--- config.mk ---
export PLATFORM = ihp-sg13g2
export DESIGN_NAME = open_mem_wr_arbiter
export DESIGN_NICKNAME = d
export VERILOG_FILES = /design/src/rtl/open_mem_wr_arbiter.sv
export SDC_FILE = /design/constraint.sdc
export NUM_CORES = 1
export LEC_CHECK = 0
export BUFFER_PORTS_ARGS = -buffer_cell sg13g2_buf_2
export CORE_MARGIN = 17
export CORE_UTILIZATION = 45
export DETAILED_ROUTE_END_ITERATION = 8
export PLACE_DENSITY = 0.78
export SYNTH_ARGS = -nofsm -noshare
export SYNTH_HDL_FRONTEND = slang
export SYNTH_SLANG_ARGS = --single-unit
--- constraint.sdc ---
create_clock -name clk -period 1.6 [get_ports clk]
set_input_delay 0.32 -clock clk [delete_from_list [all_inputs] [get_ports clk]]
set_output_delay 0.32 -clock clk [all_outputs]
set_load 0.005 [all_outputs]
--- src/rtl/open_mem_wr_arbiter.sv ---
// Round-robin arbiter for the single write port of the open-lane memory, with a zero-clear sequencer.
// Latency: grant is combinational; the memory write strobe, lane and data are registered one cycle after the grant.
// Backpressure: requesters hold i_req until o_gnt[r] is high; no grants are issued while clearing or in an i_clr cycle.
module open_mem_wr_arbiter #(
  parameter int NREQ   = 4,
  parameter int AWIDTH = 2,
  parameter int DWIDTH = 8
) (
  input  logic                     clk,
  input  logic                     rst,
  input  logic [NREQ-1:0]          i_req,
  input  logic [NREQ*AWIDTH-1:0]   i_lane,
  input  logic [NREQ*DWIDTH-1:0]   i_data,
  input  logic                     i_clr,
  output logic [NREQ-1:0]          o_gnt,
  output logic [$clog2(NREQ)-1:0]  o_gnt_id,
  output logic                     o_busy,
  output logic                     o_mem_wr,
  output logic [AWIDTH-1:0]        o_mem_wlane,
  output logic [DWIDTH-1:0]        o_mem_wdata
);

  localparam int IDW   = $clog2(NREQ);
  localparam int LANES = 1 << AWIDTH;

  typedef enum logic {CLEAR, ARB} state_t;

  state_t            state, state_nxt;
  logic [AWIDTH-1:0] cnt;
  logic [IDW-1:0]    last;
  logic [IDW-1:0]    pick, hi_id, lo_id;
  logic              hi_any, lo_any;
  logic [AWIDTH-1:0] lane_sel;
  logic [DWIDTH-1:0] data_sel;
  logic              cnt_last;

  assign cnt_last = (cnt == AWIDTH'(LANES - 1));

  // Round-robin pick: lowest requester above the pointer, else lowest requester overall (wrap).
  always_comb begin
    hi_id  = '0;
    lo_id  = '0;
    hi_any = 1'b0;
    lo_any = 1'b0;
    for (int i = NREQ - 1; i >= 0; i--) begin
      if (i_req[i]) begin
        lo_id  = IDW'(i);
        lo_any = 1'b1;
        if (i > int'(last)) begin
          hi_id  = IDW'(i);
          hi_any = 1'b1;
        end
      end
    end
    pick = hi_any ? hi_id : lo_id;
  end

  // Select the picked requester's lane and data for the write registers.
  always_comb begin
    lane_sel = '0;
    data_sel = '0;
    for (int i = 0; i < NREQ; i++) begin
      if (int'(pick) == i) begin
        lane_sel = i_lane[i*AWIDTH +: AWIDTH];
        data_sel = i_data[i*DWIDTH +: DWIDTH];
      end
    end
  end

  // Next state and combinational grant/busy outputs; i_clr beats any request in ARB.
  always_comb begin
    state_nxt = state;
    o_busy    = 1'b0;
    o_gnt     = '0;
    o_gnt_id  = '0;
    case (state)
      CLEAR: begin
        o_busy = 1'b1;
        if (cnt_last) state_nxt = ARB;
      end
      ARB: begin
        if (i_clr) begin
          state_nxt = CLEAR;
        end else if (lo_any) begin
          o_gnt    = NREQ'(1) << pick;
          o_gnt_id = pick;
        end
      end
      default: state_nxt = CLEAR;
    endcase
  end

  // State register; reset enters the clear sequence.
  always_ff @(posedge clk or negedge rst) begin
    if (!rst) state <= CLEAR;
    else      state <= state_nxt;
  end

  // Write-port registers, clear counter and round-robin pointer.
  always_ff @(posedge clk or negedge rst) begin
    if (!rst) begin
      cnt         <= '0;
      last        <= IDW'(NREQ - 1);
      o_mem_wr    <= 1'b0;
      o_mem_wlane <= '0;
      o_mem_wdata <= '0;
    end else begin
      case (state)
        CLEAR: begin
          o_mem_wr    <= 1'b1;
          o_mem_wlane <= cnt;
          o_mem_wdata <= '0;
          cnt         <= cnt_last ? '0 : cnt + 1'b1;
        end
        ARB: begin
          if (i_clr) begin
            o_mem_wr <= 1'b0;
            cnt      <= '0;
          end else if (lo_any) begin
            o_mem_wr    <= 1'b1;
            o_mem_wlane <= lane_sel;
            o_mem_wdata <= data_sel;
            last        <= pick;
          end else begin
            o_mem_wr <= 1'b0;
          end
        end
        default: o_mem_wr <= 1'b0;
      endcase
    end
  end

endmodule

Word-level counts from Yosys, hierarchy flattened
Index checks and enable logic that the tools add are counted.

cells by class
  eq/ne operators = 7
  magnitude comparators = 3
  reductions and logical operators = 3
  add/subtract/negate cells = 1
  shifts and indexed selects = 1
  mux-type cells = 51
  bitwise gates (word level) = 2

operator list
  cell                                                           number
  two-way mux 8 bit                                              6
  two-way mux 2 bit                                              22
  case mux 8 bit (2 select lines)                                1
  two-way mux 1 bit                                              15
  two-way mux 4 bit                                              3
  case mux 2 bit (2 select lines)                                2
  == test 2 bit (second input constant)                          3
  greater-than comparator 2 bit (first input constant)           2
  != test 2 bit (second input constant)                          2
  case mux 1 bit (2 select lines)                                2
  left shift 1 x 2 -> 4 bit (first input constant)               1
  AND reduction 3 bit                                            1
  adder 2 x 1 -> 2 bit (second input constant)                   1
  == test 2 x 1 -> 1 bit (second input constant)                 1
  greater-than comparator 1 x 2 -> 1 bit (first input constant)  1
  logical NOT 2 bit                                              1
  != test 2 x 1 -> 1 bit (second input constant)                 1
  inverter 1 bit                                                 2
  AND reduction 2 bit                                            1

storage, ports and cells
  bits of input ports = 47
  word-level logic and storage cells = 74
  flip-flop bits (word level) = 16
  output and inout port bits = 18

Longest topological paths before layout
Gate-level depths: netlist (run 1).

  depth in word-level cells = 16
  depth in mapped cells = 7
  depth with buffers taken out = 5

Worst setup path before layout (run 1)
Ideal clock, no wire load.

  path type = input to output
  start = in i_req[3]
  end = out o_gnt[3]
  buffers on the path = 1
  cell stages on the path = 6
  setup slack = 0.340 ns
  data arrival time = 0.940 ns
  data required time = 1.280 ns
  cell sequence = buf_8 -> nand2b_1 -> a21o_1 -> a221oi_1 -> and2_2 -> and2_1

on the way
  word-level cells in the longest chain between the ends = 10
  elaborated cells on any way between the ends = 23
  classes of those cells = shift: 1; mux: 22

ends and longest elaborated chain
  what                                                           RTL line  source
  from (decl)                                                    11        input logic [NREQ-1:0] i_req,
  two-way mux 2 bit / two-way mux 1 bit (equally long branches)  46        if (i_req[i]) begin
  two-way mux 2 bit / two-way mux 1 bit (equally long branches)  49        if (i > int'(last)) begin
  two-way mux 2 bit / two-way mux 1 bit (equally long branches)  46
  two-way mux 2 bit / two-way mux 1 bit (equally long branches)  49
  two-way mux 2 bit / two-way mux 1 bit (equally long branches)  46
  two-way mux 2 bit                                              55        pick = hi_any ? hi_id : lo_id;
  left shift 1 x 2 -> 4 bit                                      85        o_gnt = NREQ'(1) << pick;
  two-way mux 4 bit (*)                                          84        end else if (lo_any) begin
  two-way mux 4 bit (*)                                          82        if (i_clr) begin
  two-way mux 4 bit (*)                                          76        case (state)
  to (decl)                                                      15        output logic [NREQ-1:0] o_gnt,

Mark *: on every way between the ends. The rest lies on a longest branch, timed or not.

Final worst setup path (run 1)
  start = reg last[1]
  end = out o_gnt[1]

on the way
  word-level cells in the longest chain between the ends = 12
  elaborated cells on any way between the ends = 20
  classes of those cells = order compare: 3; shift: 1; mux: 16

ends and longest elaborated chain
  what                                                           RTL line  source
  from (decl)                                                    30        logic [IDW-1:0] last;
  from (signal assigned)                                         103       last <= IDW'(NREQ - 1);
  from (signal assigned)                                         123       last <= pick;
  greater-than comparator 2 bit                                  49
  two-way mux 2 bit / two-way mux 1 bit (equally long branches)  49
  two-way mux 2 bit / two-way mux 1 bit (equally long branches)  46
  two-way mux 2 bit / two-way mux 1 bit (equally long branches)  49
  two-way mux 2 bit / two-way mux 1 bit (equally long branches)  46
  two-way mux 2 bit / two-way mux 1 bit (equally long branches)  49
  two-way mux 2 bit / two-way mux 1 bit (equally long branches)  46
  two-way mux 2 bit (*)                                          55
  left shift 1 x 2 -> 4 bit (*)                                  85
  two-way mux 4 bit (*)                                          84
  two-way mux 4 bit (*)                                          82
  two-way mux 4 bit (*)                                          76

Marked as above.

==> results.md, run 1 <==
- The flow ran to the end, and the final reports show no timing, DRC or antenna violations.
- Counting along the longest clock path gives a buffer depth of 2.
- The tightest hold path in the finished design has a slack of 0.3106 ns.
- The final wirelength is about 5600 µm.
- TritonCTS built the clock tree.
- The largest net degree at the start of global routing is 9.
- The final instance count without filler cells is just over 200.
- Dividing the synthesized area by the synthesized cell count gives 15.90 µm².
- In the final layout, the share of cells above drive strength 1 is about two fifths.
- In the finished design, the share of the clock period the worst path needs comes to 92.84%.
- The cell count after synthesis came out at 127.
- The tool flagged a number of max-cap violations equal to 0.
- Setup repair after global routing left no endpoint under its margin.
- The total negative setup slack is 0 ns.
- The kind of cell adding the most delay to the critical path is simple AND/OR/NAND/NOR gates.
- The capturing point of the worst reg2reg path is o_mem_wdata[5].
- Clock tree synthesis selected as its root buffer the cell buf_2.
- Clock skew on the completed layout was measured at slightly below 0.003 ns.
- The slowest cell on the critical path is dfrbpq_1.
- The number of distinct library cells after synthesis is 29.
- The sequential-to-total area share from yosys stat is roughly 39%.
- The startpoint identified for the worst hold timing path is o_mem_wlane[1].
- The classification of the worst-slack hold path is reg2reg.
- The count of standard-cell rows is 17.
- The cell depth of the worst min-delay path is 2.
- In this run the power density over the cells is 572.7 nW/µm².
- For this run, the leading register cell type out of synthesis is dfrbpq_1.
- After clock tree synthesis, the clock-pin slew on the worst setup and hold paths is ~0.05 ns.
- After the last flow step, the layout net total stands at around 250.
- Synthesis inferred 16 register bits.
- Counting tap cells, the placed design contains a total of 198 instances.
- The half-perimeter wire length of the detailed placement result is about 4800 µm.
- The setup-violating endpoint count in the final report is 0.
- The worst-case reg-to-reg path depth is 7.
- The number of antenna repair diodes is 0.
- For this run, the number of Yosys warnings is 1.
- The minimum clock period is ~1.5 ns.
- The routed design uses roughly 2300 µm of Metal3 wire.
- Counting buffers and inverters, the worst setup path is 7 cells deep.
- The total chip power is 1.499 mW.
- For this run, the share of the core covered by cells in the final layout is about three fifths.
- The endpoint required time on the critical path is 1.28 ns.
- STA puts the critical path data arrival time at 1.17 ns.
- The critical path in this run is classified as reg2out.
- The first routing iteration left 112 violations.
- Buffers placed on the I/O ports in this run total 64.
- In this design, the stage delay of the slowest critical-path cell is roughly 0.22 ns.
- The routability congestion estimate from global placement is 0.5756.
- The hold-critical path endpoint is o_mem_wlane[1].
- Walking the worst path, the cells encountered are buf_2 -> nand2b_1 -> a21oi_1 -> o21ai_1 -> and2_1 -> nor2b_1 -> buf_2.
- Summing every instance area after synthesis gives between 2000 and 2500 µm².
- The number of vias per cell is 6.240.
- The cell repeated most along the worst path is buf_2.
- After synthesis, the most frequently instantiated cells are dfrbpq_1, o21ai_1, a221oi_1.
- The via count of the first global-routing pass is around 1300.
- The timing-limited maximum frequency is 673.2 MHz.
- Together, buffers and inverters on the worst path number 2.
- The die is a little over 100 µm wide.
- The first global-routing pass estimated 8964 µm of wire.
- The launch point of the worst reg-to-reg path is last[0].
- For this block, wires on Metal2 add up to around 3100 µm.
- The detailed-route DRC error count is 0.
- Yosys attributes the largest share of cell area to dfrbpq_1, a221oi_1, o21ai_1.
- During I/O placement, the number of pins put on the boundary was 65.
- For this run the aggregate overflow at the end of global routing stands at 0.
- STA classifies the critical path endpoint as a primary output.
- The number of endpoints with negative hold slack in the final report was 0.
- The tree built by TritonCTS fans out to 16 sinks.
- The clock network latency to the later pin of the worst-skew pair is 0.18 ns.
- The worst slew margin relative to its limit is 90.31%.
- The effective utilization at floorplan is 47.44%.
- The wire length per cell after detailed routing is ~28 µm.
- The total area inside the core boundary comes to 4257 µm².
- Across all layers, the routed design uses 1273 vias.
- The synthesized design devotes to its leading area cell type roughly two fifths of total area.
- The Metal4 routed wirelength is about 210 µm.
- The initial antenna violation count came to 0.
- The biggest area contributor in the post-synthesis netlist is dfrbpq_1.
- Buffers inserted to repair hold after CTS numbered 0.
- For the pin with the worst max-slew slack, the measured transition is between 0.2 and 0.25 ns.
- The analysis attributes to cell leakage a power of roughly 120 nW.
- The peak supply drop is 3.270 mV.
- The largest fanout of any net on the critical path is 8.
- The highest metal layer carrying signal wires in the routed design is Metal4.
- The full die area is a little over 10000 µm².
- STA classifies the critical path startpoint as a flip-flop.
- The final max-slew violation count is 0.
- Counting the buffers created by CTS gives 5.
- The register-to-register setup slack is around 0.34 ns.
- The height of the die is 101.0 µm.
- The count of H-tree levels built during CTS is 2.
- The number of nets in the synthesized netlist is 174.
- Relative to the synthesized area, the layout overhead comes to 29.65%.
- The remaining antenna violation count is 0.
- The first-pass iteration count of the detailed router is 4.
- Global routing consumed, over all layers together, 7.924% of the routing resources.
- Fill cells in the final layout number between 200 and 250.
- The number of max-fanout violations in the final report came to 0.
- For this floorplan the total number of well-tap instances is 0.
[cell type report]
type	instances	area [µm²]	share of cell area [%]
Multi-Input combinational cell	97	1052	40.19
Clock buffer	5	45.36	1.733
Sequential cell	16	783.8	29.94
Timing Repair Buffer	81	709.4	27.10
Inverter	5	27.22	1.040
[kinds of logic after synthesis]
logic type / share of synthesized area (%)
AND/OR/NAND/NOR: 22.47
multiplexers: 0.9885
buffers and inverters: 9.076
flip-flops: 38.82
XOR/XNOR: 0.7189
AO/OA/AOI/OAI: 27.93
[per-stage QoR]
stage          worst slack [ns]  instance area (µm²)
3_5_place_dp             0.1060                 2564
5_1_grt                0.007943                 2618
6_report                 0.1145                 2618
3_3_place_gp             0.1815                 2564
2_1_floorplan            0.3399                 2019
4_1_cts                 0.05821                 2609
[tightest hold or removal path: cells and delay by family (launching register included)]
kind | cells | cell delay [ns]
flops | 1 | 0.18
compound gates | 1 | 0.06
buf+inv | 1 | 0.04
[worst max-delay path by stage]
stage,end,startpoint
after floorplan,o_gnt[3],i_req[3]
after global placement,o_mem_wdata[6],i_req[1]
after detailed placement,o_gnt[3],i_req[3]
after CTS,o_gnt[1],last[1]
after global routing,o_gnt[1],last[1]
final,o_gnt[1],last[1]
[sequential cells by signal (all words and copies together) (netlist names)]
register and cells:
state 1, o_mem_wr 1, last 2, o_mem_wdata 8
o_mem_wlane 2, cnt 2
[timing repair]
| item | CTS | global route |
|---|---|---|
| setup buffers | 0 | 1 |
| setup endpoints to repair | 0 | 2 |
| endpoints found under the hold margin | 0 | 0 |
| gates resized for setup | 0 | 1 |
[placed cells by master (no fill, tap or decap), types with 2 or more instances in the layout]
cell type  netlist  routed
or2_1            2       2
buf_1            1      14
a21o_1           4       4
nand2b_1         5       5
and2_1           3       3
a21oi_1          5       5
a221oi_1        13      13
nand2_1          6       6
and4_1           8       8
buf_2            3      72
o21ai_1         16      16
a22oi_1         11      11
nor2_1           9       9
inv_1            5       5
dfrbpq_1        16      16
nor2b_1          5       5
[metal layers]
layer   track usage [%]  vias up
Metal2            22.02      578
Metal5                0        -
Metal1                -      650
Metal4                0        0
Metal3            11.20       45
[report_power, final]
group | switching (mW) | internal [mW]
sequential | 0.0557 | 0.714
clock | 0.0875 | 0.0618
combinational | 0.313 | 0.268
total | 0.456 | 1.04
Note: power is estimated with default switching activity, not from simulation.
==> inputs of run 2 (changes only) <==
--- a/config.mk
+++ b/config.mk
@@ -5,7 +5,7 @@
 export SDC_FILE = /design/constraint.sdc
 export NUM_CORES = 1
 export LEC_CHECK = 0
-export BUFFER_PORTS_ARGS = -buffer_cell sg13g2_buf_2
+export BUFFER_PORTS_ARGS = -buffer_cell sg13g2_buf_4
 export CORE_MARGIN = 17
 export CORE_UTILIZATION = 45
 export DETAILED_ROUTE_END_ITERATION = 8
==> results.md, run 2 (same netlist as run 1, synthesis figures left out) <==
- The number of violations of the max-capacitance limit is 0 (unchanged).
- The number of I/O port buffers is 64 (unchanged).
- The number of clock sinks was 16 (unchanged).
- The CTS buffer count is 5 (unchanged).
- Setup repair after global routing left no endpoint under its margin.
- The register-to-register setup slack was 0.34 ns (about the same).
- The endpoint required time on the critical path is 1.28 ns (about the same).
- The slew at the pin with the worst max-slew slack came to 0.2428 ns (-0.00006533 ns).
- The final max-slew violation count is 0 (unchanged).
- The number of antenna repair diodes is 0 (unchanged).
- The minimum setup slack after placement is 0.1258 ns (+0.01980 ns).
- The worst setup path is of the reg2out kind.
- The half-perimeter wire length of the detailed placement result is 4948 µm (+4.1%).
- The worst hold path belongs to the class reg2reg.
- The number of endpoints with negative hold slack in the final report is 0 (unchanged).
- The layout-stage area growth over the synthesis result is 46.99%.
- The height of the die is 101.0 µm (unchanged).
- TritonCTS built the clock tree.
- The minimum clock period is 1.521 ns (+0.03567 ns).
- The kind of end point of the critical path is a primary output.
- The detailed-route DRC error count is 0 (unchanged).
- The initial antenna violation count is 0 (unchanged).
- The timing-limited maximum frequency is 657.4 MHz (-2.3%).
- The summed area of non-filler cells in the final layout is 2968 µm² (+13%).
- The worst-case reg-to-reg path depth was 6 (-1).
- The largest fanout of any net on the critical path came to 6 (-2).
- The total chip power is 1.564 mW (+4.3%).
- The final setup skew was 0.007833 ns (+0.004922 ns).
- The slowest cell on the critical path is dfrbpq_2.
- In this run the most critical hold path is launched from o_mem_wlane[1].
- The wire length per cell after detailed routing came to 28.33 µm (+2.5%).
- The tapcell count is 0 (unchanged).
- The first-pass iteration count of the detailed router is 4 (unchanged).
- The DRC violation total after the first TritonRoute iteration is 78 (-30%).
- The largest net degree at the start of global routing came to 9 (unchanged).
- The residual overflow from global routing is 0 (unchanged).
- In this run the clock root is driven by a buf_2.
- The cell depth of the worst min-delay path is 2 (unchanged).
- The deepest clock path buffer count is 2 (unchanged).
- The via count of the first global-routing pass was 1361 (+4.5%).
- The launch point of the worst reg-to-reg path is last[0].
- The total placed instance area is 2905 µm² (+13%).
- The total negative setup slack is 0 ns (unchanged).
- The worst hold slack is 0.3113 ns (+0.0007380 ns).
- The path with the worst hold slack has its endpoint at o_mem_wlane[1].
- The worst register-to-register path ends at o_mem_wlane[0].
- The remaining antenna violation count was 0 (unchanged).
- The number of buffers and inverters on the critical path was 2 (unchanged).
- The final wirelength came to 5780 µm (+2.5%).
- The final instance count without filler cells came to 204 (unchanged).
- The commonest non-fill, non-tap cell in the layout is buf_4.
- The hold buffer count at CTS is 0 (unchanged).
- The power density over the cells is 527.0 nW/µm² (-8.0%).
- The worst slew margin relative to its limit was 90.32% (about the same).
- The post-route fraction of the period consumed by the critical path is 95.07% (+2.2 points).
- The effective utilization at floorplan came to 47.44% (unchanged).
- The flow ran to the end, and the final reports show no timing, DRC or antenna violations.
- The startpoint type of the worst setup path is a flip-flop.
- The final design utilization is 69.74% (+8.2 points).
- The count of H-tree levels built during CTS is 2 (unchanged).
- The signal on the critical path passes through buf_2 -> nand2b_1 -> a21oi_1 -> o21ai_1 -> and2_1 -> nor2b_1 -> buf_4.
- The share of cells above drive strength 1 was 39.22% (+0.49 points).
- The overall routing resource usage was 8.275% (+0.35 points).
- The total number of vias came to 1278 (+0.39%).
- The kind of cell adding the most delay to the critical path is simple AND/OR/NAND/NOR gates.
- The top-level port count was 65 (unchanged).
- The register clock-pin slew on the reported worst setup and hold paths is 0.05 ns (about the same).
- The setup-violating endpoint count in the final report came to 0 (unchanged).
- The flip-flop count of the largest register after layout is 8 (unchanged).
- The peak supply drop is 4.145 mV (+27%).
- The leakage power is 102.6 nW (-12%).
- The number of vias per cell is 6.265 (+0.39%).
- The count of standard-cell rows was 17 (unchanged).
- The width of the chip is 101.0 µm (unchanged).
- The number of max-fanout violations in the final report is 0 (unchanged).
- The full die area is 10200 µm² (unchanged).
- The number of instances in the placed design is 197 (-0.51%).
- The clock network latency to the later pin of the worst-skew pair is 0.19 ns (about the same).
- The setup slack after layout came to 0.07886 ns (-0.03567 ns).
- The routability congestion estimate from global placement is 0.5867 (+1.9%).
- The delay contributed by the slowest stage of the critical path is 0.22 ns (about the same).
- The first-pass GRT wire length is 9244 µm (+3.1%).
- The register with the most flip-flops is o_mem_wdata.
- The core box area came to 4257 µm² (unchanged).
- The number of nets in the final layout is 253 (unchanged).
- The data arrival time of the worst path came to 1.20 ns (+0.03 ns).
- In the layout the commonest cells are buf_4, o21ai_1, dfrbpq_1, buf_1, a221oi_1.
==> run 2: cell count changes in the layout (fill, tap and decap cells not counted) <==
| cell | delta |
|---|---|
| buf_2 | -64 |
| buf_4 | +64 |
| dfrbpq_1 | -1 |
| dfrbpq_2 | +1 |
==> run 2: timing repair <==
| item | in CTS | in global routing |
|---|---|---|
| resized for setup | 0 | 2 |
| setup buffers | 0 | 2 |
| setup endpoints to repair | 0 | 2 |
==> run 2: routing by layer <==
metal	vias up	GRT usage [%]	wire [µm]
Metal1	647	-	-
Metal2	588	22.45	3255
Metal3	43	12.10	2354
Metal4	0	0	170
Metal5	-	0	0
==> run 2: worst max path at each step <==
stage	startpoint	to	slack, ns	cells past startpoint
after global placement	i_req[3]	o_gnt[1]	0.17	8
final	last[1]	o_gnt[1]	0.08	7
after global routing	last[1]	o_gnt[1]	0.004	7
after CTS	last[1]	o_gnt[1]	0.0007	7
after detailed placement	i_req[3]	o_gnt[1]	0.13	8
after floorplan	i_req[3]	o_gnt[3]	0.34	6
==> run 2: area by class of cell <==
class / instances / area, µm²
Clock buffer: 5 / 45.36
Fill cell: 221 / 1288
Inverter: 5 / 27.22
Multi-Input combinational cell: 97 / 1052
Sequential cell: 16 / 785.6
Timing Repair Buffer: 81 / 1058
==> run 2: where the power goes <==
part | internal, mW | switching, mW
Combinational | 0.331 | 0.298
Sequential | 0.716 | 0.0675
Clock | 0.0618 | 0.0904
Total | 1.11 | 0.455
==> run 2: worst register-to-register path, delay by kind of cell, from the launching register on <==
family / cells / stage delay (ns)
and+or+nand+nor: 1 / 0.08
buffers and inverters: 2 / 0.35
AOI/OAI and AO/OA: 3 / 0.45
DFF: 1 / 0.23
==> inputs of run 3 (changes only) <==
--- a/config.mk
+++ b/config.mk
@@ -10,6 +10,7 @@
 export CORE_UTILIZATION = 45
 export DETAILED_ROUTE_END_ITERATION = 8
 export PLACE_DENSITY = 0.78
+export RECOVER_POWER = 25
 export SYNTH_ARGS = -nofsm -noshare
 export SYNTH_HDL_FRONTEND = slang
 export SYNTH_SLANG_ARGS = --single-unit
==> results.md, run 3 (same netlist as run 1, synthesis figures left out) <==
- The height of the die is 101.0 µm (unchanged).
- The number of nets in the final layout is 253 (unchanged).
- The width of the chip is 101.0 µm (unchanged).
- The largest net degree at the start of global routing was 9 (unchanged).
- The final design utilization is 69.74% (unchanged).
- The register with the most flip-flops is o_mem_wdata.
- The first-pass iteration count of the detailed router is 4 (unchanged).
- The initial antenna violation count is 0 (unchanged).
- The first-pass GRT wire length was 9244 µm (unchanged).
- The library cell used most frequently in the layout, excluding fill and tap cells, is buf_4.
- The kind of end point of the critical path is a primary output.
- The CTS buffer count is 5 (unchanged).
- The top cell types in the final layout, fill and taps aside, are buf_4, o21ai_1, dfrbpq_1, buf_1, a221oi_1.
- The number of antenna repair diodes came to 0 (unchanged).
- The effective utilization at floorplan is 47.44% (unchanged).
- The number of max-fanout violations in the final report is 0 (unchanged).
- The residual overflow from global routing is 0 (unchanged).
- The count of H-tree levels built during CTS is 2 (unchanged).
- The number of clock sinks was 16 (unchanged).
- The detailed-route DRC error count is 0 (unchanged).
- The final setup skew is 0.007833 ns (+0.00000002000 ns).
- The final instance count without filler cells is 204 (unchanged).
- The run finished with clean final reports.
- The number of I/O port buffers came to 64 (unchanged).
- The number of endpoints with negative hold slack in the final report is 0 (unchanged).
- The half-perimeter wire length of the detailed placement result is 4948 µm (unchanged).
- The post-route fraction of the period consumed by the critical path is 95.07% (about the same).
- The deepest clock path buffer count is 2 (unchanged).
- TritonCTS built the clock tree.
- The total placed instance area is 2905 µm² (unchanged).
- The startpoint type of the worst setup path is a flip-flop.
- The tapcell count was 0 (unchanged).
- The routability congestion estimate from global placement is 0.5867 (unchanged).
- The worst hold slack is 0.3113 ns (-0.000001000 ns).
- Setup repair after global routing left no endpoint under its margin.
- The top-level port count is 65 (unchanged).
- The minimum clock period is 1.521 ns (-0.00002460 ns).
- The register clock-pin slew on the reported worst setup and hold paths is 0.05 ns (about the same).
- The setup slack after layout was 0.07889 ns (+0.00002460 ns).
- The leakage power is 102.5 nW (-0.15%).
- The final max-slew violation count is 0 (unchanged).
- The number of vias per cell is 6.279 (+0.23%).
- The critical path in this run is classified as reg2out.
- The DRC violation total after the first TritonRoute iteration is 78 (unchanged).
- The classification of the worst-slack hold path is reg2reg.
- The hold buffer count at CTS is 0 (unchanged).
- The slew at the pin with the worst max-slew slack is 0.2428 ns (unchanged).
- The final wirelength came to 5785 µm (about the same).
- The worst slew margin relative to its limit is 90.32% (unchanged).
- The count of standard-cell rows is 17 (unchanged).
- The data arrival time of the worst path is 1.20 ns (about the same).
- The flip-flop count of the largest register after layout is 8 (unchanged).
- The total number of vias is 1281 (+0.23%).
- The clock tree root driver cell is buf_2.
- The total negative setup slack is 0 ns (unchanged).
- The wire length per cell after detailed routing is 28.36 µm (about the same).
- The largest fanout of any net on the critical path is 6 (unchanged).
- The minimum setup slack after placement came to 0.1258 ns (unchanged).
- The number of instances in the placed design is 197 (unchanged).
- The number of violations of the max-capacitance limit was 0 (unchanged).
- The setup-violating endpoint count in the final report is 0 (unchanged).
- The summed area of non-filler cells in the final layout came to 2968 µm² (unchanged).
- The via count of the first global-routing pass is 1361 (unchanged).
- The power density over the cells is 527.0 nW/µm² (about the same).
- The clock network latency to the later pin of the worst-skew pair is 0.19 ns (about the same).
- The total chip power was 1.564 mW (about the same).
- The overall routing resource usage came to 8.275% (unchanged).
- The share of cells above drive strength 1 came to 38.73% (-0.49 points).
- The layout-stage area growth over the synthesis result is 46.99% (unchanged).
- The endpoint required time on the critical path was 1.28 ns (about the same).
- The core box area is 4257 µm² (unchanged).
- The peak supply drop is 4.145 mV (about the same).
- The remaining antenna violation count is 0 (unchanged).
- The timing-limited maximum frequency came to 657.4 MHz (about the same).
- The full die area is 10200 µm² (unchanged).
## run 3: final cells by class
type                       instances  area (µm²)
timing repair buffer              81        1058
multi-input combinational         97        1052
sequential                        16       785.6
fill                             221        1288
clock buffer                       5       45.36
inverter                           5       27.22
## run 3: where the power goes
part / switching, mW / total (mW) / internal [mW]
combinational: 0.298 / 0.628 / 0.330
sequential: 0.0676 / 0.784 / 0.716
clock: 0.0902 / 0.152 / 0.0618
## run 3: per-layer routing
layer	vias to the layer above	track usage (%)	wire length (µm)
Metal1	647	-	-
Metal2	591	22.45	3255
Metal3	43	12.10	2359
Metal4	0	0	170
Metal5	-	0	0
## run 3: final timing paths
| check | start | cells after the start | slack [ns] | endpoint |
|---|---|---|---|---|
| setup / recovery | last[1] | 7 | 0.08 | o_gnt[1] |
| min in group asynchronous | rst | 2 | 0.68 | o_mem_wdata[3] |
| hold / removal | o_mem_wlane[1] | 2 | 0.31 | o_mem_wlane[1] |
| setup reg to reg | last[0] | 6 | 0.34 | o_mem_wlane[0] |
| hold reg to reg | o_mem_wlane[1] | 2 | 0.31 | o_mem_wlane[1] |
| max in group asynchronous | rst | 2 | 0.89 | last[0] |
## run 3: critical path, cell delays in order (launching register included)
cell and delay (ns):
dfrbpq_2 0.22, buf_2 0.12, nand2b_1 0.10, a21oi_1 0.08, o21ai_1 0.12, and2_1 0.13, nor2b_1 0.13, buf_4 0.12
## run 3: repair_timing
| action | 4_1_cts | 5_1_grt |
|---|---|---|
| resized for setup | 0 | 2 |
| setup endpoints to repair | 0 | 2 |
| setup buffers | 0 | 2 |
